Note: the PDK is modified. The flow below ran on IHP SG13G2 with a modified .lib file, in which the cells' delays, pin capacitances and power were randomly rescaled. The results are therefore not those of the original IHP SG13G2. The other PDK files (.lef, .gds, wire RC) are unchanged.

<file path="config.mk">
export PLATFORM = ihp-sg13g2
export DESIGN_NAME = led_seq_ctrl
export DESIGN_NICKNAME = d
export VERILOG_FILES = /design/src/rtl/led_seq_pkg.sv /design/src/rtl/led_step_timer.sv /design/src/rtl/led_seq_ctrl.sv
export SDC_FILE = /design/constraint.sdc
export NUM_CORES = 1
export LEC_CHECK = 0
export BUFFER_PORTS_ARGS = -buffer_cell sg13g2_buf_2
export CAP_MARGIN = 25
export CORE_ASPECT_RATIO = 1.2
export CORE_UTILIZATION = 50
export DETAILED_ROUTE_END_ITERATION = 7
export LIB_FILES = /design/modified/sg13g2_stdcell_typ_1p20V_25C.lib
export PLACE_DENSITY = 0.85
export SYNTH_ARGS = -nofsm -noshare
export SYNTH_HDL_FRONTEND = slang
export SYNTH_HIERARCHICAL = 1
export SYNTH_SLANG_ARGS = --single-unit
</file>
<file path="constraint.sdc">
create_clock -name ck -period 1.1 [get_ports ck]
set_input_delay 0.165 -clock ck [delete_from_list [all_inputs] [get_ports ck]]
set_output_delay 0.165 -clock ck [all_outputs]
set_load 0.01 [all_outputs]
</file>
<file path="src/rtl/led_seq_pkg.sv">
// led_seq_pkg: shared state codes, mode constants and LED pattern helper.
package led_seq_pkg;
  localparam logic [1:0] ST_IDLE = 2'b00;
  localparam logic [1:0] ST_RUN = 2'b01;
  localparam logic [1:0] ST_DONE = 2'b10;
  localparam logic MODE_CHASE = 1'b0;
  localparam logic MODE_FILL = 1'b1;
  localparam int N_LED = 8;
  localparam logic [7:0] PAT = 8'h80;
  function automatic logic [7:0] led_pat(input logic mode, input logic [2:0] pos);
    return (mode == MODE_FILL) ? ~(~PAT >> pos) : PAT >> pos;
  endfunction
endpackage

</file>
<file path="src/rtl/led_step_timer.sv">
// led_step_timer: prescaler, step position and pass counter for one LED run.
module led_step_timer
  import led_seq_pkg::*;
#(
  parameter int SPD_W = 2
) (
  input  logic             ck,
  input  logic             rs,
  input  logic             start,
  input  logic             run,
  input  logic [SPD_W-1:0] speed,
  input  logic [3:0]       reps,
  output logic             tick,
  output logic             pass_end,
  output logic             last_pass,
  output logic [2:0]       pos_n
);
  logic [SPD_W-1:0] spd, psc;
  logic [3:0] rep_max, rep_cnt;
  logic [2:0] pos;
  assign tick = psc == spd;
  assign pass_end = pos == 3'd7;
  assign last_pass = rep_cnt == rep_max;
  assign pos_n = start ? 3'd0 : (run && tick) ? pos + 3'd1 : pos;
  // speed and reps are captured at grant so later input changes cannot disturb a run
  always_ff @(posedge ck) begin
    if (rs) begin
      spd <= '0;
      psc <= '0;
      pos <= '0;
      rep_max <= '0;
      rep_cnt <= '0;
    end else if (start) begin
      spd <= speed;
      psc <= '0;
      pos <= '0;
      rep_max <= (reps == 4'd0) ? 4'd0 : reps - 4'd1;
      rep_cnt <= '0;
    end else if (run) begin
      psc <= tick ? '0 : psc + 1'b1;
      pos <= pos_n;
      if (tick && pass_end) rep_cnt <= rep_cnt + 4'd1;
    end
  end
endmodule

</file>
<file path="src/rtl/led_seq_ctrl.sv">
// led_seq_ctrl: arbitrates chase/fill requests and sequences the LED bar.
module led_seq_ctrl #(
  parameter int SPD_W = 2,
  parameter int N_LED = 8
) (
  input  logic             ck,
  input  logic             rs,
  input  logic [1:0]       req,
  input  logic             abort,
  input  logic [SPD_W-1:0] speed,
  input  logic [3:0]       reps,
  output logic [N_LED-1:0] y,
  output logic [1:0]       grant,
  output logic             busy,
  output logic             done,
  output logic [1:0]       st
);
  import led_seq_pkg::*;
  logic [1:0] st_n;
  logic mode, mode_n, last, start, run, tick, pass_end, last_pass;
  logic [2:0] pos_n;
  logic [N_LED-1:0] y_n;
  led_step_timer #(.SPD_W(SPD_W)) u_timer (
    .ck(ck),
    .rs(rs),
    .start(start),
    .run(run),
    .speed(speed),
    .reps(reps),
    .tick(tick),
    .pass_end(pass_end),
    .last_pass(last_pass),
    .pos_n(pos_n)
  );
  // on a double request the side not granted last wins
  always_comb begin
    st_n = ST_IDLE;
    mode_n = mode;
    start = 1'b0;
    if (st == ST_IDLE && req != 2'b00) begin
      st_n = ST_RUN;
      mode_n = (req == 2'b11) ? ~last : req[1];
      start = 1'b1;
    end else if (st == ST_RUN)
      st_n = abort ? ST_IDLE : (tick && pass_end && last_pass) ? ST_DONE : ST_RUN;
  end
  assign run = (st == ST_RUN) && !abort;
  assign y_n = (st_n == ST_RUN) ? led_pat(mode_n, pos_n) : '0;
  always_ff @(posedge ck) begin
    if (rs) begin
      st <= ST_IDLE;
      mode <= MODE_CHASE;
      last <= 1'b1;
      y <= '0;
    end else begin
      st <= st_n;
      mode <= mode_n;
      y <= y_n;
      if (start) last <= mode_n;
    end
  end
  assign busy = st == ST_RUN;
  assign grant = busy ? {mode, ~mode} : 2'b00;
  assign done = st == ST_DONE;
endmodule

</file>
<file path="ihp-sg13g2_excerpts/config.mk">
# Some lines of ihp-sg13g2/config.mk
# The design's config.mk overrides what is set with ?=.
export DONT_USE_CELLS += \
sg13g2_lgcp_1 \
sg13g2_sighold \
sg13g2_slgcp_1 \
sg13g2_dfrbp_2
export IO_PLACER_V ?= Metal2
export IO_PLACER_H ?= Metal3
export MIN_ROUTING_LAYER    ?= Metal2
export MAX_ROUTING_LAYER    ?= Metal5
</file>
<file path="ihp-sg13g2_excerpts/tech.lef">
# Some lines of ihp-sg13g2/lef/sg13g2_tech.lef
LAYER Metal1
  TYPE ROUTING ;
  DIRECTION HORIZONTAL ;
  PITCH 0.42 ;
  WIDTH 0.16 ;
END Metal1
LAYER Metal2
  TYPE ROUTING ;
  DIRECTION VERTICAL ;
  PITCH 0.48 ;
  WIDTH 0.20 ;
END Metal2
LAYER Metal3
  TYPE ROUTING ;
  DIRECTION HORIZONTAL ;
  PITCH 0.42 ;
  WIDTH 0.20 ;
END Metal3
LAYER Metal4
  TYPE ROUTING ;
  DIRECTION VERTICAL ;
  PITCH 0.48 ;
  WIDTH 0.20 ;
END Metal4
LAYER Metal5
  TYPE ROUTING ;
  DIRECTION HORIZONTAL ;
  PITCH 0.42 ;
  WIDTH 0.20 ;
END Metal5
# Some lines of ihp-sg13g2/lef/sg13g2_stdcell.lef
SITE CoreSite
  CLASS CORE ;
  SIZE 0.48 BY 3.78 ;
END CoreSite
</file>
<file path="ihp-sg13g2_excerpts/setRC.tcl">
# Some lines of ihp-sg13g2/setRC.tcl
# Resistance in kohm and capacitance in pF, per um of wire. Final timing uses extracted values instead.
set_layer_rc -layer Metal2 -resistance 2.53519E-03 -capacitance 1.69121E-04
set_layer_rc -layer Metal3 -resistance 1.54329E-03 -capacitance 1.82832E-04
set_layer_rc -layer Metal4 -resistance 6.31424E-04 -capacitance 1.66454E-04
set_layer_rc -layer Metal5 -resistance 6.84051E-04 -capacitance 8.57431E-05
set_wire_rc -signal -resistance 2.07259E-03 -capacitance 1.73072E-04
set_wire_rc -clock -resistance 2.48603E-03 -capacitance 1.44812E-04
</file>
<file path="ihp-sg13g2_excerpts/modified/cells.lib">
/* modified .lib (not the original values) */
/* Excerpt of the modified library that the flow read. It holds, for a selection of cell families,
   the type with the most total area after synthesis of the first run. It also covers part of the
   worst setup path after synthesis of the first run. Delay tables are given for some arcs of that
   path, cut to the rows and columns near its slews and loads. Of an arc's conditions, only those
   that set its delay on the path are kept. The other tables are samples, cut to their first index
   points. Other cells, attributes and tables are omitted. */
/* /design/modified/sg13g2_stdcell_typ_1p20V_25C.lib (modified) */
library (sg13g2_stdcell_typ_1p20V_25C) {
  delay_model : table_lookup;
  capacitive_load_unit (1,pf);
  leakage_power_unit : "1pW";
  time_unit : "1ns";
  voltage_unit : "1V";
  nom_voltage : 1.2;
  power_lut_template (POWER_7x7ds1) {
    variable_1 : input_transition_time;
    variable_2 : total_output_net_capacitance;
  }
  lu_table_template (TIMING_DELAY_7x7ds1) {
    variable_1 : input_net_transition;
    variable_2 : total_output_net_capacitance;
  }
  power_lut_template (passive_POWER_7x1ds1) {
    variable_1 : input_transition_time;
  }
  cell (sg13g2_a21oi_1) {
    area : 9.072;
    cell_leakage_power : 148.82;
    pin (Y) {
      direction : "output";
      function : "!((A1*A2)+B1)";
      internal_power () {
        related_pin : "B1";
        rise_power (POWER_7x7ds1) {
          index_1 ("0.0186, 0.0966, 0.174");
          index_2 ("0.001, 0.0234, 0.039");
          values ( \
            "0.00145515, 0.00174549, 0.00171871", \
            "0.00141658, 0.00158401, 0.00161517", \
            "0.00151651, 0.00153434, 0.00157295" \
          );
        }
      }
    }
    pin (A1) {
      direction : "input";
      capacitance : 0.0030742;
    }
    pin (A2) {
      direction : "input";
      capacitance : 0.00311048;
    }
    pin (B1) {
      direction : "input";
      capacitance : 0.00293586;
    }
  }
  cell (sg13g2_a221oi_1) {
    area : 14.5152;
    pin (Y) {
      direction : "output";
      function : "!((A1*A2)+(B1*B2)+C1)";
      timing () {
        related_pin : "A2";
        timing_sense : negative_unate;
        timing_type : combinational;
        when : "(A1 * B1 * !B2 * !C1)";
        cell_rise (TIMING_DELAY_7x7ds1) {
          index_1 ("0.0186, 0.0966, 0.174");
          index_2 ("0.001, 0.0234");
          values ( \
            "0.113876, 0.305548", \
            "0.142932, 0.335811", \
            "0.162672, 0.358293" \
          );
        }
      }
    }
    pin (A1) {
      direction : "input";
      capacitance : 0.00302588;
    }
    pin (A2) {
      direction : "input";
      capacitance : 0.00306252;
    }
    pin (B1) {
      direction : "input";
      capacitance : 0.00298302;
    }
    pin (B2) {
      direction : "input";
      capacitance : 0.003081;
    }
    pin (C1) {
      direction : "input";
      capacitance : 0.00291302;
    }
  }
  cell (sg13g2_and3_1) {
    area : 12.7008;
    cell_leakage_power : 114.396;
    pin (X) {
      direction : "output";
      function : "(A*B*C)";
      timing () {
        related_pin : "A";
        timing_sense : positive_unate;
        timing_type : combinational;
        cell_rise (TIMING_DELAY_7x7ds1) {
          index_1 ("0.0186, 0.0966");
          index_2 ("0.001, 0.0234, 0.039");
          values ( \
            "0.0458492, 0.0844091, 0.10683", \
            "0.062067, 0.100887, 0.123455" \
          );
        }
      }
    }
    pin (A) {
      direction : "input";
      capacitance : 0.00332179;
    }
    pin (B) {
      direction : "input";
      capacitance : 0.00329388;
    }
    pin (C) {
      direction : "input";
      capacitance : 0.00330445;
    }
  }
  cell (sg13g2_buf_1) {
    area : 7.2576;
    cell_leakage_power : 86.0473;
    pin (X) {
      direction : "output";
      function : "A";
      timing () {
        related_pin : "A";
        timing_sense : positive_unate;
        timing_type : combinational;
        cell_rise (TIMING_DELAY_7x7ds1) {
          index_1 ("0.0186, 0.0966");
          index_2 ("0.001, 0.0234");
          values ( \
            "0.0417488, 0.0968646", \
            "0.0696984, 0.125352" \
          );
        }
      }
    }
    pin (A) {
      direction : "input";
      capacitance : 0.00314611;
    }
  }
  cell (sg13g2_dfrbpq_1) {
    area : 48.9888;
    cell_leakage_power : 393.097;
    pin (Q) {
      direction : "output";
      function : "IQ";
      timing () {
        related_pin : "CLK";
        timing_sense : non_unate;
        timing_type : rising_edge;
        cell_fall (TIMING_DELAY_7x7ds1) {
          index_1 ("0.0186, 0.0966, 0.174");
          index_2 ("0.0234, 0.039");
          values ( \
            "0.115015, 0.134052", \
            "0.135769, 0.154882", \
            "0.149659, 0.16875" \
          );
        }
      }
    }
    pin (CLK) {
      direction : "input";
      capacitance : 0.00290816;
      internal_power () {
        rise_power (passive_POWER_7x1ds1) {
          index_1 ("0.0186, 0.0966");
          values ( \
            "0.00729089, 0.00703593" \
          );
        }
      }
    }
    pin (D) {
      direction : "input";
      capacitance : 0.0014906;
    }
    pin (RESET_B) {
      direction : "input";
      capacitance : 0.00534099;
    }
    ff (IQ,IQN) {
      clear : "RESET_B'";
      clocked_on : "CLK";
      next_state : "D";
    }
  }
  cell (sg13g2_inv_1) {
    area : 5.4432;
    cell_leakage_power : 72.4537;
    pin (Y) {
      direction : "output";
      function : "!(A)";
      timing () {
        related_pin : "A";
        timing_sense : negative_unate;
        timing_type : combinational;
        cell_fall (TIMING_DELAY_7x7ds1) {
          index_1 ("0.174, 0.3294");
          index_2 ("0.001, 0.0234");
          values ( \
            "0.0458702, 0.138224", \
            "0.058211, 0.184584" \
          );
        }
      }
    }
    pin (A) {
      direction : "input";
      capacitance : 0.00312552;
    }
  }
  cell (sg13g2_mux2_1) {
    area : 18.144;
    cell_leakage_power : 293.143;
    pin (X) {
      direction : "output";
      function : "(!S*A0)+(S*A1)";
      timing () {
        related_pin : "A0";
        timing_sense : positive_unate;
        timing_type : combinational;
        cell_rise (TIMING_DELAY_7x7ds1) {
          index_1 ("0.0186, 0.0966, 0.174");
          index_2 ("0.001, 0.0234");
          values ( \
            "0.055989, 0.106037", \
            "0.081157, 0.13144", \
            "0.0982836, 0.1492" \
          );
        }
      }
    }
    pin (A0) {
      direction : "input";
      capacitance : 0.00283616;
    }
    pin (A1) {
      direction : "input";
      capacitance : 0.0029423;
    }
    pin (S) {
      direction : "input";
      capacitance : 0.00515132;
    }
  }
  cell (sg13g2_nand2_1) {
    area : 7.2576;
    cell_leakage_power : 87.7452;
    pin (Y) {
      direction : "output";
      function : "!(A*B)";
    }
    pin (A) {
      direction : "input";
      capacitance : 0.00369399;
    }
    pin (B) {
      direction : "input";
      capacitance : 0.00381199;
    }
  }
  cell (sg13g2_nand2b_2) {
    area : 14.5152;
    pin (Y) {
      direction : "output";
      function : "!(!A_N*B)";
      timing () {
        related_pin : "A_N";
        timing_sense : positive_unate;
        timing_type : combinational;
        cell_fall (TIMING_DELAY_7x7ds1) {
          index_1 ("0.0186, 0.0966");
          index_2 ("0.001, 0.0468");
          values ( \
            "0.0480018, 0.107293", \
            "0.0697606, 0.12918" \
          );
        }
      }
    }
    pin (A_N) {
      direction : "input";
      capacitance : 0.00281559;
    }
    pin (B) {
      direction : "input";
      capacitance : 0.00718804;
    }
  }
  cell (sg13g2_nor2_1) {
    area : 7.2576;
    cell_leakage_power : 97.0205;
    pin (Y) {
      direction : "output";
      function : "!(A+B)";
      timing () {
        related_pin : "A";
        timing_sense : negative_unate;
        timing_type : combinational;
        cell_fall (TIMING_DELAY_7x7ds1) {
          index_1 ("0.0186, 0.0966, 0.174");
          index_2 ("0.001, 0.0234, 0.039");
          values ( \
            "0.0243926, 0.0743597, 0.107919", \
            "0.0498936, 0.11955, 0.155611", \
            "0.0645175, 0.153886, 0.195989" \
          );
        }
      }
      internal_power () {
        related_pin : "B";
        rise_power (POWER_7x7ds1) {
          index_1 ("0.0186, 0.0966");
          index_2 ("0.001, 0.0234, 0.039");
          values ( \
            "0.00130969, 0.00155465, 0.00155612", \
            "0.00126078, 0.00140614, 0.00142697" \
          );
        }
      }
    }
    pin (A) {
      direction : "input";
      capacitance : 0.00325353;
    }
    pin (B) {
      direction : "input";
      capacitance : 0.00312339;
    }
  }
  cell (sg13g2_nor3_1) {
    area : 9.072;
    pin (Y) {
      direction : "output";
      function : "!(A+B+C)";
      timing () {
        related_pin : "A";
        timing_sense : negative_unate;
        timing_type : combinational;
        cell_rise (TIMING_DELAY_7x7ds1) {
          index_1 ("0.0186, 0.0966");
          index_2 ("0.001, 0.0234");
          values ( \
            "0.0744636, 0.267334", \
            "0.0992698, 0.293894" \
          );
        }
      }
    }
    pin (A) {
      direction : "input";
      capacitance : 0.00322175;
    }
    pin (B) {
      direction : "input";
      capacitance : 0.00323382;
    }
    pin (C) {
      direction : "input";
      capacitance : 0.00310167;
    }
  }
  cell (sg13g2_o21ai_1) {
    area : 9.072;
    cell_leakage_power : 108.91;
    pin (Y) {
      direction : "output";
      function : "!((A1+A2)*B1)";
      timing () {
        related_pin : "A1";
        timing_sense : negative_unate;
        timing_type : combinational;
        cell_rise (TIMING_DELAY_7x7ds1) {
          index_1 ("0.0186, 0.0966");
          index_2 ("0.001, 0.0234");
          values ( \
            "0.051468, 0.172193", \
            "0.0734182, 0.197145" \
          );
        }
      }
    }
    pin (A1) {
      direction : "input";
      capacitance : 0.00424815;
    }
    pin (A2) {
      direction : "input";
      capacitance : 0.00420916;
    }
    pin (B1) {
      direction : "input";
      capacitance : 0.00404413;
    }
  }
  cell (sg13g2_or3_2) {
    area : 14.5152;
    cell_leakage_power : 173.793;
    pin (X) {
      direction : "output";
      function : "(A+B+C)";
      timing () {
        related_pin : "A";
        timing_sense : positive_unate;
        timing_type : combinational;
        cell_rise (TIMING_DELAY_7x7ds1) {
          index_1 ("0.0186, 0.0966");
          index_2 ("0.001, 0.0468");
          values ( \
            "0.07149, 0.142201", \
            "0.113515, 0.184905" \
          );
        }
      }
    }
    pin (A) {
      direction : "input";
      capacitance : 0.00325797;
    }
    pin (B) {
      direction : "input";
      capacitance : 0.00317714;
    }
    pin (C) {
      direction : "input";
      capacitance : 0.00301985;
    }
  }
  cell (sg13g2_tiehi) {
    area : 7.2576;
    cell_leakage_power : 47.0335;
    pin (L_HI) {
      direction : "output";
      function : "1";
    }
  }
  cell (sg13g2_xnor2_1) {
    area : 14.5152;
    cell_leakage_power : 218.139;
    pin (Y) {
      direction : "output";
      function : "!(A^B)";
      timing () {
        related_pin : "B";
        timing_sense : non_unate;
        timing_type : combinational;
        cell_fall (TIMING_DELAY_7x7ds1) {
          index_1 ("0.0966, 0.174");
          index_2 ("0.001, 0.0234");
          values ( \
            "0.0567257, 0.145796", \
            "0.0699912, 0.171933" \
          );
        }
      }
    }
    pin (A) {
      direction : "input";
      capacitance : 0.0062964;
    }
    pin (B) {
      direction : "input";
      capacitance : 0.00569891;
    }
  }
}
</file>
(results with the modified .lib)
# Cells and area after synthesis of the first run, for the excerpt's cell types
[synth_cells_by_type]
columns = ["cell", "count", "area_um2"]
rows = [
  ["dfrbpq_1", 27, 1322.7],
  ["nor2_1", 22, 159.7],
  ["a21oi_1", 14, 127.0],
  ["nand2_1", 13, 94.3],
  ["xnor2_1", 6, 87.1],
  ["nor3_1", 9, 81.6],
  ["inv_1", 10, 54.4],
  ["and3_1", 3, 38.1],
  ["o21ai_1", 4, 36.3],
  ["a221oi_1", 2, 29.0],
  ["mux2_1", 1, 18.1],
  ["nand2b_2", 1, 14.5],
  ["or3_2", 1, 14.5],
  ["tiehi", 2, 14.5],
  ["buf_1", 1, 7.3],
  ["other types (16)", 36, 433.6],
  ["all cells", 152, 2532.9],
]

# Slew, load and delay along the worst setup path after synthesis of the first run
# OpenSTA, ideal clock, no wires.
[synth_path_start]
path_type = "register to register"
launch_clock_arrival_ns = 0.0000
[synth_path_arcs]
columns = ["cell", "pins", "edges", "input_slew_ns", "fanout", "output_load_pF", "arc_delay_ns"]
rows = [
  ["dfrbpq_1", "CLK to Q", "rise to fall", 0.0000, 5, 0.0277, 0.1153],
  ["nand2b_2", "A_N to Y", "fall to fall", 0.0502, 4, 0.0152, 0.0752],
  ["nor2_1", "B to Y", "fall to rise", 0.0378, 8, 0.0298, 0.2074],
  ["inv_1", "A to Y", "rise to fall", 0.2515, 4, 0.0134, 0.1125],
  ["nor3_1", "A to Y", "fall to rise", 0.0819, 1, 0.0057, 0.1356],
  ["xnor2_1", "B to Y", "rise to fall", 0.1223, 2, 0.0063, 0.0833],
  ["nor2_1", "B to Y", "fall to rise", 0.0497, 5, 0.0179, 0.1437],
  ["nor2_1", "A to Y", "rise to fall", 0.1618, 2, 0.0059, 0.0810],
  ["a221oi_1", "A2 to Y", "fall to rise", 0.0538, 1, 0.0015, 0.1311],
]
[synth_path_end]
arrival_time_ns = 1.0850
required_ns = 1.0246
slack_ns = -0.0604

(results with the modified .lib)
==> qor.yml, run 1 <==
finish:
  multiInputGateArea_sq_um: 1180
  final_nets: 235
  nFillCells: 263
  syn2layout_area_growth_pct: 25.6
  drive_gt1_share_pct: 23.8
  register_area_sq_um: 1320
  n_antenna_cell: 0
  design_area_sq_um: 3180
  final_core_util_pct: 65.4
die:
  die_area_sq_um: 11300
  taps: 0
  num_rows: 20
  initial_core_util_pct: 52.1
  core_area_sq_um: 4860
  die_w_um: 100
  die-height_um: 113
  io_pins: 25
clocking:
  cts_buffers: 5
  root_buffer: "buf_4"
  clk_latency_ns: 0.17
  cts.sinks: 27
  ctsLongestPathBuffers: 2
  htreeDepth: 2
  clkSlewWorstSetupHoldPaths_ns: 0.04
  hold_buffers: 0
  cts_tree: "built"
setup_path:
  crit_type: "reg -> reg"
  slowest_delay_ns: 0.12
  regToRegStartpoint: "st[1]$_SDFF_PP0_"
  start_kind: "flop"
  critical_path.max_fanout: 5
  crit_required_ns: 1.20
  arrival_ns: 1.14
  critPathCaptureType: "flop"
  crit_start: "st[1]$_SDFF_PP0_"
  worstPathCellList: "nand2b_2 -> nor2_2 -> nand3_1 -> nor3_2 -> xnor2_1 -> nor2_2 -> buf_1 -> nor2_1 -> a21oi_1 -> nor3_2"
  cp_slowest_cell: "dfrbpq_1"
placed_design:
  gp_congestion: 0.501
  dp_slack_ns: 0.0275
  placed_cell_area_sq_um: 3020
  dp_hpwl_um: 3320
  io_buffers: 24
worst_hold_path:
  hold_class: "in -> reg"
  holdCritStartpoint: "speed[0]"
timing:
  fin_worst_skew_ns: 0.00444
  finalSetupTns_ns: 0
  finalCriticalPeriod_ns: 1.05
  worst-slew-pin-transition_ns: 0.298
  timing_hold_violations_final: 0
  setup_violations: 0
  final.setup.worst_slack_ns: 0.0520
  finalCritPeriodShare_pct: 95.3
  drv_fanout: 0
  slew_headroom_pct: 88.1
  fmax_ghz: 0.954
  rsz0062_at_grt: "yes"
  finalMaxSlewViolations: 0
synth:
  synth_cell_types: 31
  syn_area_sq_um: 2530
  ys_ff_latch: 27
  syn_inst: 152
  syn_area_per_cell_sq_um: 16.7
  synth_seq_area_share_pct: 52.2
  yosys_warnings: 4
power:
  cellLeakagePower_nw: 97.7
  powerDensity_nw_per_um2: 443
  vdd_drop_max_uv: 2540
  power.total_mw: 1.41
drt:
  dr.pass1.iters: 4
  ant_nets: 0
  viasPerCell: 5.31
  wl_per_cell_um: 18.9
  wl_metal3_um: 1570
  wl_metal2_um: 2510
  first_iter_violations: 65
  dr_total_vias: 1184
  drc: 0
  route.metal4.wl_um: 132
  routed_wl_um: 4220
grt:
  grt_overflow: 0
  grtUsageTotal_pct: 5.49
  grt_pass1_wl_um: 6650
  grt_max_degree: 9
  grt_pass1_vias: 1147
  antenna_found_initial: 0
run_status:
  outcome: "complete, no violations"
run:
  max-cap-violations: 0
[cells by family after synthesis]
| kind of cell | count (synthesis) | share of synthesized area, % |
|---|---|---|
| other cells | 2 | 0.573 |
| buf+inv | 11 | 2.44 |
| mux | 1 | 0.716 |
| simple gates | 76 | 27.9 |
| xor+xnor | 12 | 6.88 |
| flops | 27 | 52.2 |
| compound gates | 23 | 9.24 |
[registers in the layout, indices dropped and copies added (netlist names)]
register,flops
last,1
st,2
y,8
u_timer/rep_max,4
u_timer/pos,3
u_timer/rep_cnt,4
mode,1
u_timer/spd,2
u_timer/psc,2
[worst paths after layout]
check                                    end  slack, ns  cells past startpoint
max                          y[5]$_SDFF_PP0_       0.05                     10
min              u_timer/spd[0]$_SDFFE_PP0P_       0.13                      3
max reg2reg                  y[5]$_SDFF_PP0_       0.05                     10
min reg2reg  u_timer/rep_max[3]$_SDFFE_PP0P_       0.18                      2
[cell usage in the layout, fill, tap and decap left out, types with 3 or more instances in the layout]
cell,instances
xnor2_1,6
nor2_1,17
buf_1,14
nor4_2,3
nor2_2,6
buf_4,5
tiehi,27
inv_1,9
buf_2,27
xor2_1,6
a21oi_1,14
o21ai_1,4
nor3_1,5
nor4_1,3
nor2b_1,5
nor3_2,5
dfrbpq_1,27
and3_1,3
nand3_1,7
nand2_1,13
[synth_stat cells]
library cell / number / area (sq um)
dfrbpq_1: 27 / 1320
nor2_1: 22 / 160
a21oi_1: 14 / 127
nand2_1: 13 / 94.3
inv_1: 10 / 54.4
nor3_1: 9 / 81.6
nand3_1: 7 / 63.5
xnor2_1: 6 / 87.1
xor2_1: 6 / 87.1
nor2b_1: 5 / 45.4
o21ai_1: 4 / 36.3
and3_1: 3 / 38.1
nor4_1: 3 / 32.7
nor4_2: 3 / 65.3
a221oi_1: 2 / 29.0
nand2b_1: 2 / 18.1
tiehi: 2 / 14.5
a21o_1: 1 / 12.7
a21o_2: 1 / 14.5
a21oi_2: 1 / 14.5
and2_1: 1 / 9.07
buf_1: 1 / 7.26
mux2_1: 1 / 18.1
nand2_2: 1 / 10.9
nand2b_2: 1 / 14.5
nand3b_1: 1 / 12.7
nand4_1: 1 / 10.9
nor2_2: 1 / 10.9
nor3_2: 1 / 16.3
or2_1: 1 / 9.07
or3_2: 1 / 14.5
[power by group]
part / switching, mW / internal [mW]
sequential: 0.0205 / 0.902
combinational: 0.129 / 0.0503
clock: 0.201 / 0.107
total: 0.351 / 1.06
[timing repair]
| action | 4_1_cts | 5_1_grt |
|---|---|---|
| gates resized for setup | 0 | 10 |
| setup buffers | 0 | 5 |
| setup endpoints to repair | 0 | 8 |
[metal layers]
layer | part of all wire (%) | track usage, %
Metal5 | 0 | 0
Metal4 | 3.1 | 0
Metal3 | 37 | 7.65
Metal2 | 60 | 15.2
[through the flow]
stage                     std cells  hold WS [ns]
after floorplan                 177         0.165
after global placement          212         0.177
after global routing            223         0.118
after detailed placement        212         0.179
after CTS                       218         0.118
final                           223         0.125
[area by class of cell]
class                   instances  area share [%]
multi-input cells             112            37.1
tie cells                      27            6.16
clock inverters                 1           0.171
flip-flops and latches         27            41.6
inverters                      10            1.82
repair buffers                 41            10.9
clock buffers                   5            2.28
[critical path, delay by kind of cell, from the launching register on]
family / cells / cell delay [ns]
compound gates: 1 / 0.06
xor+xnor: 1 / 0.12
buf+inv: 1 / 0.08
flops: 1 / 0.12
simple gates: 7 / 0.60
Note: power is estimated with default switching activity, not from simulation.
==> run 2, diff against run 1 <==
Settings changed: PLACE_DENSITY 0.85 to 0.76.
(results with the modified .lib)
==> run 2 against run 1 <==
Net effect: register-to-register slack improved by 0.03 ns; maximum frequency increased by 2.6%; cell count increased by 1.8%; routed wire length increased by 7.9%; die area unchanged; count of clock-buffer cells in the layout unchanged; core utilization increased by 0.71 points; non-clock buffer count increased by 4.
==> qor.yml, run 2 (synthesis gave the netlist of run 1 again) <==
run_status:
  outcome: "complete, no violations"
clocking:
  clk_latency_ns: 0.17  # about the same
  cts.sinks: 27  # unchanged
  clkSlewWorstSetupHoldPaths_ns: 0.04  # about the same
  cts_tree: "built"
  htreeDepth: 2  # unchanged
  cts_buffers: 5  # unchanged
  ctsLongestPathBuffers: 2  # unchanged
  root_buffer: "buf_4"
  hold_buffers: 0  # unchanged
die:
  initial_core_util_pct: 52.1  # unchanged
  core_area_sq_um: 4860  # unchanged
  num_rows: 20  # unchanged
  die_w_um: 100  # unchanged
  die-height_um: 113  # unchanged
  io_pins: 25  # unchanged
  die_area_sq_um: 11300  # unchanged
  taps: 0  # unchanged
grt:
  antenna_found_initial: 0  # unchanged
  grt_max_degree: 9  # unchanged
  grt-busiest-layer: "Metal2"
  grt_overflow: 0  # unchanged
  grt_use_metal3_pct: 7.08  # -0.57 points
  grt_pass1_vias: 1158  # +0.96%
  grt_pass1_wl_um: 6970  # +4.9%
  metal2_usage_pct: 17.6  # +2.5 points
  use_metal4_pct: 0  # unchanged
  grtUsageTotal_pct: 5.87  # +0.38 points
timing:
  worst_hold_slack_ns: 0.128  # +0.00304 ns
  finalCritPeriodShare_pct: 92.9  # -2.4 points
  timing_hold_violations_final: 0  # unchanged
  fmax_ghz: 0.979  # +2.6%
  setup_violations: 0  # unchanged
  finalMaxSlewViolations: 0  # unchanged
  fin_worst_skew_ns: 0.00220  # -0.00223 ns
  slew_headroom_pct: 91.9  # +3.8 points
  worst-slew-pin-transition_ns: 0.203  # -0.0947 ns
  drv_fanout: 0  # unchanged
  finalCriticalPeriod_ns: 1.02  # -0.0261 ns
placed_design:
  placed_cell_area_sq_um: 3020  # unchanged
  dp_cells: 212  # unchanged
  io_buffers: 24  # unchanged
  gp_congestion: 0.504  # +0.68%
  dp_hpwl_um: 3540  # +6.7%
setup_path:
  r2r_cells: 9  # -1
  regToRegStartpoint: "st[1]$_SDFF_PP0_"
  critPathCaptureType: "flop"
  start_kind: "flop"
  crit_type: "reg -> reg"
  r2r_slack_ns: 0.08  # +0.03 ns
  critical_path.most_common_cell: "nor2_2"
  reg2reg_to: "y[0]$_SDFF_PP0_"
  critical_path_buf_inv_count: 1  # unchanged
  cp_slowest_cell: "dfrbpq_1"
  crit_required_ns: 1.19  # about the same
  slowest_delay_ns: 0.12  # about the same
  worstPathCellList: "nand2b_2 -> nor2_2 -> nand3_1 -> nor3_2 -> xnor2_1 -> nor2_2 -> buf_2 -> o21ai_1 -> nor3_1"
  path_delay_family: "simple AND/OR/NAND/NOR gates"
  critical_path.max_fanout: 5  # unchanged
  arrival_ns: 1.11  # -0.03 ns
finish:
  reg_top3: "y: 8 flops, u_timer/rep_cnt: 4 flops, u_timer/rep_max: 4 flops"
  drive_gt1_share_pct: 24.2  # +0.46 points
  regMostFlops: "y"
  design_area_sq_um: 3220  # +1.1%
  most-common-layout-cells: "28 x buf_2, 27 x dfrbpq_1, 27 x tiehi"
  syn2layout_area_growth_pct: 27.0
  final_nets: 239  # +1.7%
  layout_commonest_cell: "buf_2"
  final_core_util_pct: 66.2  # +0.71 points
  largest_reg_flops: 8  # unchanged
  n_antenna_cell: 0  # unchanged
  fin_cells: 227  # +1.8%
drt:
  routed_wl_um: 4550  # +7.9%
  ant_nets: 0  # unchanged
  first_iter_violations: 71  # +9.2%
  route.metal4.wl_um: 317  # +140%
  viasPerCell: 5.41  # +2.0%
  wl_metal2_um: 2720  # +8.5%
  dr_total_vias: 1229  # +3.8%
  drc: 0  # unchanged
  dr.pass1.iters: 4  # unchanged
  wl_per_cell_um: 20.0  # +6.0%
  wl_metal3_um: 1460  # -7.2%
power:
  p_switching_mw: 0.361  # +3.0%
  cellLeakagePower_nw: 95.8  # -2.0%
  combPwrFrac_pct: 13.1  # +0.4 points
  clkPwrFrac_pct: 22.2  # +0.3 points
  vdd_drop_max_uv: 3400  # +34%
  power.total_mw: 1.42  # +0.98%
  switching_share_pct: 25.4  # +0.50 points
  internal_power_mw: 1.06  # +0.30%
  powerDensity_nw_per_um2: 443  # -0.10%
  pwr-share-seq_pct: 64.7  # -0.7 points
worst_hold_path:
  holdCritStartpoint: "speed[1]"
  hold_depth: 3  # unchanged
  whs_endpoint: "u_timer/spd[1]$_SDFFE_PP0P_"
  hold_class: "in -> reg"
run:
  max-cap-violations: 0  # unchanged
## run 2: worst max-delay path by stage
| stage | from | to | slack [ns] | cells past startpoint |
|---|---|---|---|---|
| after CTS | st[1]$_SDFF_PP0_ | y[1]$_SDFF_PP0_ | 0.007 | 9 |
| after global routing | st[1]$_SDFF_PP0_ | y[6]$_SDFF_PP0_ | -0.04 | 10 |
| final | st[1]$_SDFF_PP0_ | y[0]$_SDFF_PP0_ | 0.08 | 9 |
| after global placement | abort | y[1]$_SDFF_PP0_ | 0.02 | 9 |
| after floorplan | st[1]$_SDFF_PP0_ | y[6]$_SDFF_PP0_ | 0.05 | 8 |
| after detailed placement | abort | y[1]$_SDFF_PP0_ | -0.008 | 9 |
## run 2: per-layer routing
metal   share of wire [%]  up-vias
Metal1                  -      664
Metal2                 60      513
Metal3                 32       47
Metal4                7.0        5
Metal5                1.0        -
## run 2: what timing repair did
item                                    CTS  global route
endpoints found under the hold margin     0             0
gates resized for setup                   0            13
endpoints found under the setup margin    0             7
setup buffers                             0             9
## run 2: per-stage QoR
stage	TNS [ns]	setup WS, ns
2_1_floorplan	0	0.0510
3_3_place_gp	0	0.0245
3_5_place_dp	-0.00790	-0.00790
4_1_cts	0	0.00678
5_1_grt	-0.130	-0.0442
6_report	0	0.0781
## run 2: worst reg2reg max path: stages (launching register included)
cell and delay, ns:
dfrbpq_1 0.12, nand2b_2 0.08, nor2_2 0.10, nand3_1 0.07
nor3_2 0.09, xnor2_1 0.10, nor2_2 0.08, buf_2 0.10
o21ai_1 0.11, nor3_1 0.11
## run 2: cell type report
cell class	count	area, sq um
clock inverter	1	5.44
sequential	27	1320
timing repair buffer	45	377
multi-input combinational	112	1190
inverter	10	56.2
fill	264	1650
clock buffer	5	72.6
tie	27	196
## run 2: power groups by stage
stage          combinational, mW  sequential [mW]  clock [mW]
6_report                   0.187            0.921       0.316
5_1_grt                    0.213            0.923       0.371
4_1_cts                    0.170            0.921       0.335
3_5_place_dp               0.169            0.931           0
3_3_place_gp               0.162            0.931           0
2_1_floorplan              0.106            0.929           0
==> run 3, diff against run 2 <==
Settings changed: ABC_AREA from default to 1, ABC_CLOCK_PERIOD_IN_PS from default to 1100.
(results with the modified .lib)
==> run 3 against run 2 <==
Net effect: count of clock-buffer cells in the layout is the same; worst setup slack gained 0.12 ns; clock skew rose by 0.00058 ns; design area down 3.7%; power decreased by 0.31%; register-to-register slack better by 0.12 ns; critical path type unchanged; largest power group unchanged.
==> qor.yml, run 3 <==
run_status:
  outcome: "complete, no violations"
clocking:
  root_buffer: "buf_4"
  cts.sinks: 27  # unchanged
  hold_buffers: 0  # unchanged
  clkSlewWorstSetupHoldPaths_ns: 0.04  # about the same
  cts_tree: "built"
  clk_latency_ns: 0.16  # about the same
  ctsLongestPathBuffers: 2  # unchanged
  cts_setup_buffers: 0  # unchanged
  cts_buffers: 5  # unchanged
  post_cts_resized: 0  # unchanged
  htreeDepth: 2  # unchanged
synth:
  synth_seq_area_share_pct: 50.6  # -1.6 points
  yosysMostFrequentCell: "nand2_1"
  synth_cell_types: 24  # -23%
  synth.top_cells.by_count: "28 x nand2_1, 27 x dfrbpq_1, 23 x and2_1, 17 x inv_1, 16 x nand3_1"
  synth_top_area_share_pct: 50.6  # -1.6 points
  syn_inst: 175  # +15%
  syn_area_per_cell_sq_um: 14.9  # -10%
  syn_area_sq_um: 2610  # +3.2%
  yosysTopAreaCell: "dfrbpq_1"
  synthTopCellsByArea: "dfrbpq_1 51%, and2_1 8.0%, nand2_1 7.8%"
  ys_ff_latch: 27  # unchanged
  yosys_warnings: 4  # unchanged
  synth_ff_type: "dfrbpq_1"
finish:
  drive_gt1_share_pct: 18.1  # -6.1 points
  syn2layout_area_growth_pct: 18.5
  most-common-layout-cells: "28 x nand2_1, 27 x dfrbpq_1, 27 x tiehi"
  n_antenna_cell: 0  # unchanged
  design_area_sq_um: 3100  # -3.7%
  regMostFlops: "y"
  layout_commonest_cell: "nand2_1"
  reg_top3: "y: 8 flops, u_timer/rep_cnt: 4 flops, u_timer/rep_max: 4 flops"
  final_nets: 244  # +2.1%
  largest_reg_flops: 8  # unchanged
grt:
  grt_max_degree: 9  # unchanged
  grt_pass1_wl_um: 7140  # +2.5%
  grt_pass1_vias: 1200  # +3.6%
  grt_overflow: 0  # unchanged
  grtUsageTotal_pct: 5.56  # -0.31 points
  antenna_found_initial: 0  # unchanged
power:
  cellLeakagePower_nw: 104  # +9.1%
  clkPwrFrac_pct: 21.9  # -0.3 points
  powerDensity_nw_per_um2: 458  # +3.5%
  pwr-share-seq_pct: 65.1  # +0.4 points
  vdd_drop_max_uv: 7050  # +110%
  combPwrFrac_pct: 12.9  # -0.2 points
  p_switching_mw: 0.351  # -2.7%
  switching_share_pct: 24.8  # -0.61 points
  internal_power_mw: 1.07  # +0.50%
timing:
  fmax_ghz: 1.11  # +14%
  timing_hold_violations_final: 0  # unchanged
  finalSetupTns_ns: 0  # unchanged
  rsz0062_at_grt: "no"
  slew_headroom_pct: 92.3  # +0.40 points
  worst-slew-pin-transition_ns: 0.193  # -0.00999 ns
  drv_fanout: 0  # unchanged
  finalMaxSlewViolations: 0  # unchanged
  fin_worst_skew_ns: 0.00279  # +0.000584 ns
  setup_violations: 0  # unchanged
  finalCriticalPeriod_ns: 0.900  # -0.122 ns
  finalCritPeriodShare_pct: 81.8  # -11 points
drt:
  wl_metal2_um: 2390  # -12%
  first_iter_violations: 96  # +35%
  drc: 0  # unchanged
  dr.pass1.iters: 4  # unchanged
  viasPerCell: 5.19  # -4.2%
  route.metal4.wl_um: 133  # -58%
  wl_per_cell_um: 18.0  # -10%
  ant_nets: 0  # unchanged
  wl_metal3_um: 1650  # +13%
  dr_total_vias: 1203  # -2.1%
  routed_wl_um: 4180  # -8.1%
placed_design:
  placed_cell_area_sq_um: 3020  # about the same
  io_buffers: 24  # unchanged
  dp_hpwl_um: 3480  # -1.8%
  gp_congestion: 0.499  # -0.97%
die:
  core_area_sq_um: 4940  # +1.5%
  die_area_sq_um: 11500  # +2.1%
  die_w_um: 101  # +1.0%
  taps: 0  # unchanged
  io_pins: 25  # unchanged
  num_rows: 20  # unchanged
  initial_core_util_pct: 52.9  # +0.85 points
  die-height_um: 114  # +1.1%
setup_path:
  critPathCaptureType: "flop"
  crit_type: "reg -> reg"
  arrival_ns: 1.00  # -0.11 ns
  crit_required_ns: 1.20  # about the same
  start_kind: "flop"
  critical_path.max_fanout: 8  # +3
worst_hold_path:
  hold_class: "in -> reg"
run:
  max-cap-violations: 0  # unchanged
## run 3: cell families (layout without fill, tap and decap cells)
logic type | after synthesis | count (layout) | synth area share (%)
xor+xnor | 8 | 8 | 4.44
flops | 27 | 27 | 50.6
buf+inv | 24 | 56 | 5.90
compound gates | 13 | 13 | 4.65
simple gates | 101 | 101 | 33.8
other cells | 2 | 27 | 0.556
## run 3: routing by layer
metal,global-route usage (%),share of wire [%],vias to the layer above
Metal1,-,-,663
Metal5,0,0,-
Metal3,7.11,40,24
Metal4,0,3.2,0
Metal2,16.8,57,516
## run 3: per-stage QoR
| step | hold WS (ns) | total power [mW] | util (%) | setup WS (ns) | cells |
|---|---|---|---|---|---|
| 2_1_floorplan | 0.156 | 1.06 | - | 0.285 | 200 |
| 3_3_place_gp | 0.160 | 1.11 | 61.2 | 0.199 | 226 |
| 3_5_place_dp | 0.167 | 1.12 | 61.2 | 0.150 | 226 |
| 4_1_cts | 0.0940 | 1.43 | 62.8 | 0.206 | 232 |
| 5_1_grt | 0.0866 | 1.50 | 62.8 | 0.0922 | 232 |
| 6_report | 0.0986 | 1.42 | 62.8 | 0.200 | 232 |
## run 3: final timing paths
| path | cells past startpoint | to | slack (ns) | startpoint |
|---|---|---|---|---|
| min | 2 | st[1]$_SDFF_PP0_ | 0.1 | abort |
| max reg2reg | 11 | y[6]$_SDFF_PP0_ | 0.20 | st[0]$_SDFF_PP0_ |
| max | 11 | y[6]$_SDFF_PP0_ | 0.20 | st[0]$_SDFF_PP0_ |
| min reg2reg | 2 | u_timer/rep_max[1]$_SDFFE_PP0P_ | 0.17 | u_timer/rep_max[1]$_SDFFE_PP0P_ |
## run 3: power by group through the flow
| stage | clock (mW) | sequential (mW) | combinational [mW] |
|---|---|---|---|
| 2_1_floorplan | 0 | 0.933 | 0.126 |
| 4_1_cts | 0.326 | 0.924 | 0.183 |
| 3_3_place_gp | 0 | 0.934 | 0.176 |
| 5_1_grt | 0.366 | 0.926 | 0.211 |
| 6_report | 0.311 | 0.925 | 0.183 |
| 3_5_place_dp | 0 | 0.935 | 0.183 |
## run 3: layout make-up
type	instances	area (sq um)
Inverter	23	140
Sequential cell	27	1320
Tie cell	27	196
Fill cell	275	1840
Clock inverter	1	5.44
Clock buffer	5	72.6
Timing Repair Buffer	27	240
Multi-Input combinational cell	122	1120
## run 3: critical path, stage by stage, from the launching register on
cell	delay, ns
dfrbpq_1	0.12
nor2_2	0.07
nand2_1	0.07
inv_2	0.11
inv_2	0.08
and2_1	0.05
nand2_1	0.03
inv_1	0.06
inv_1	0.09
nand3_1	0.08
and2_1	0.05
and2_1	0.03
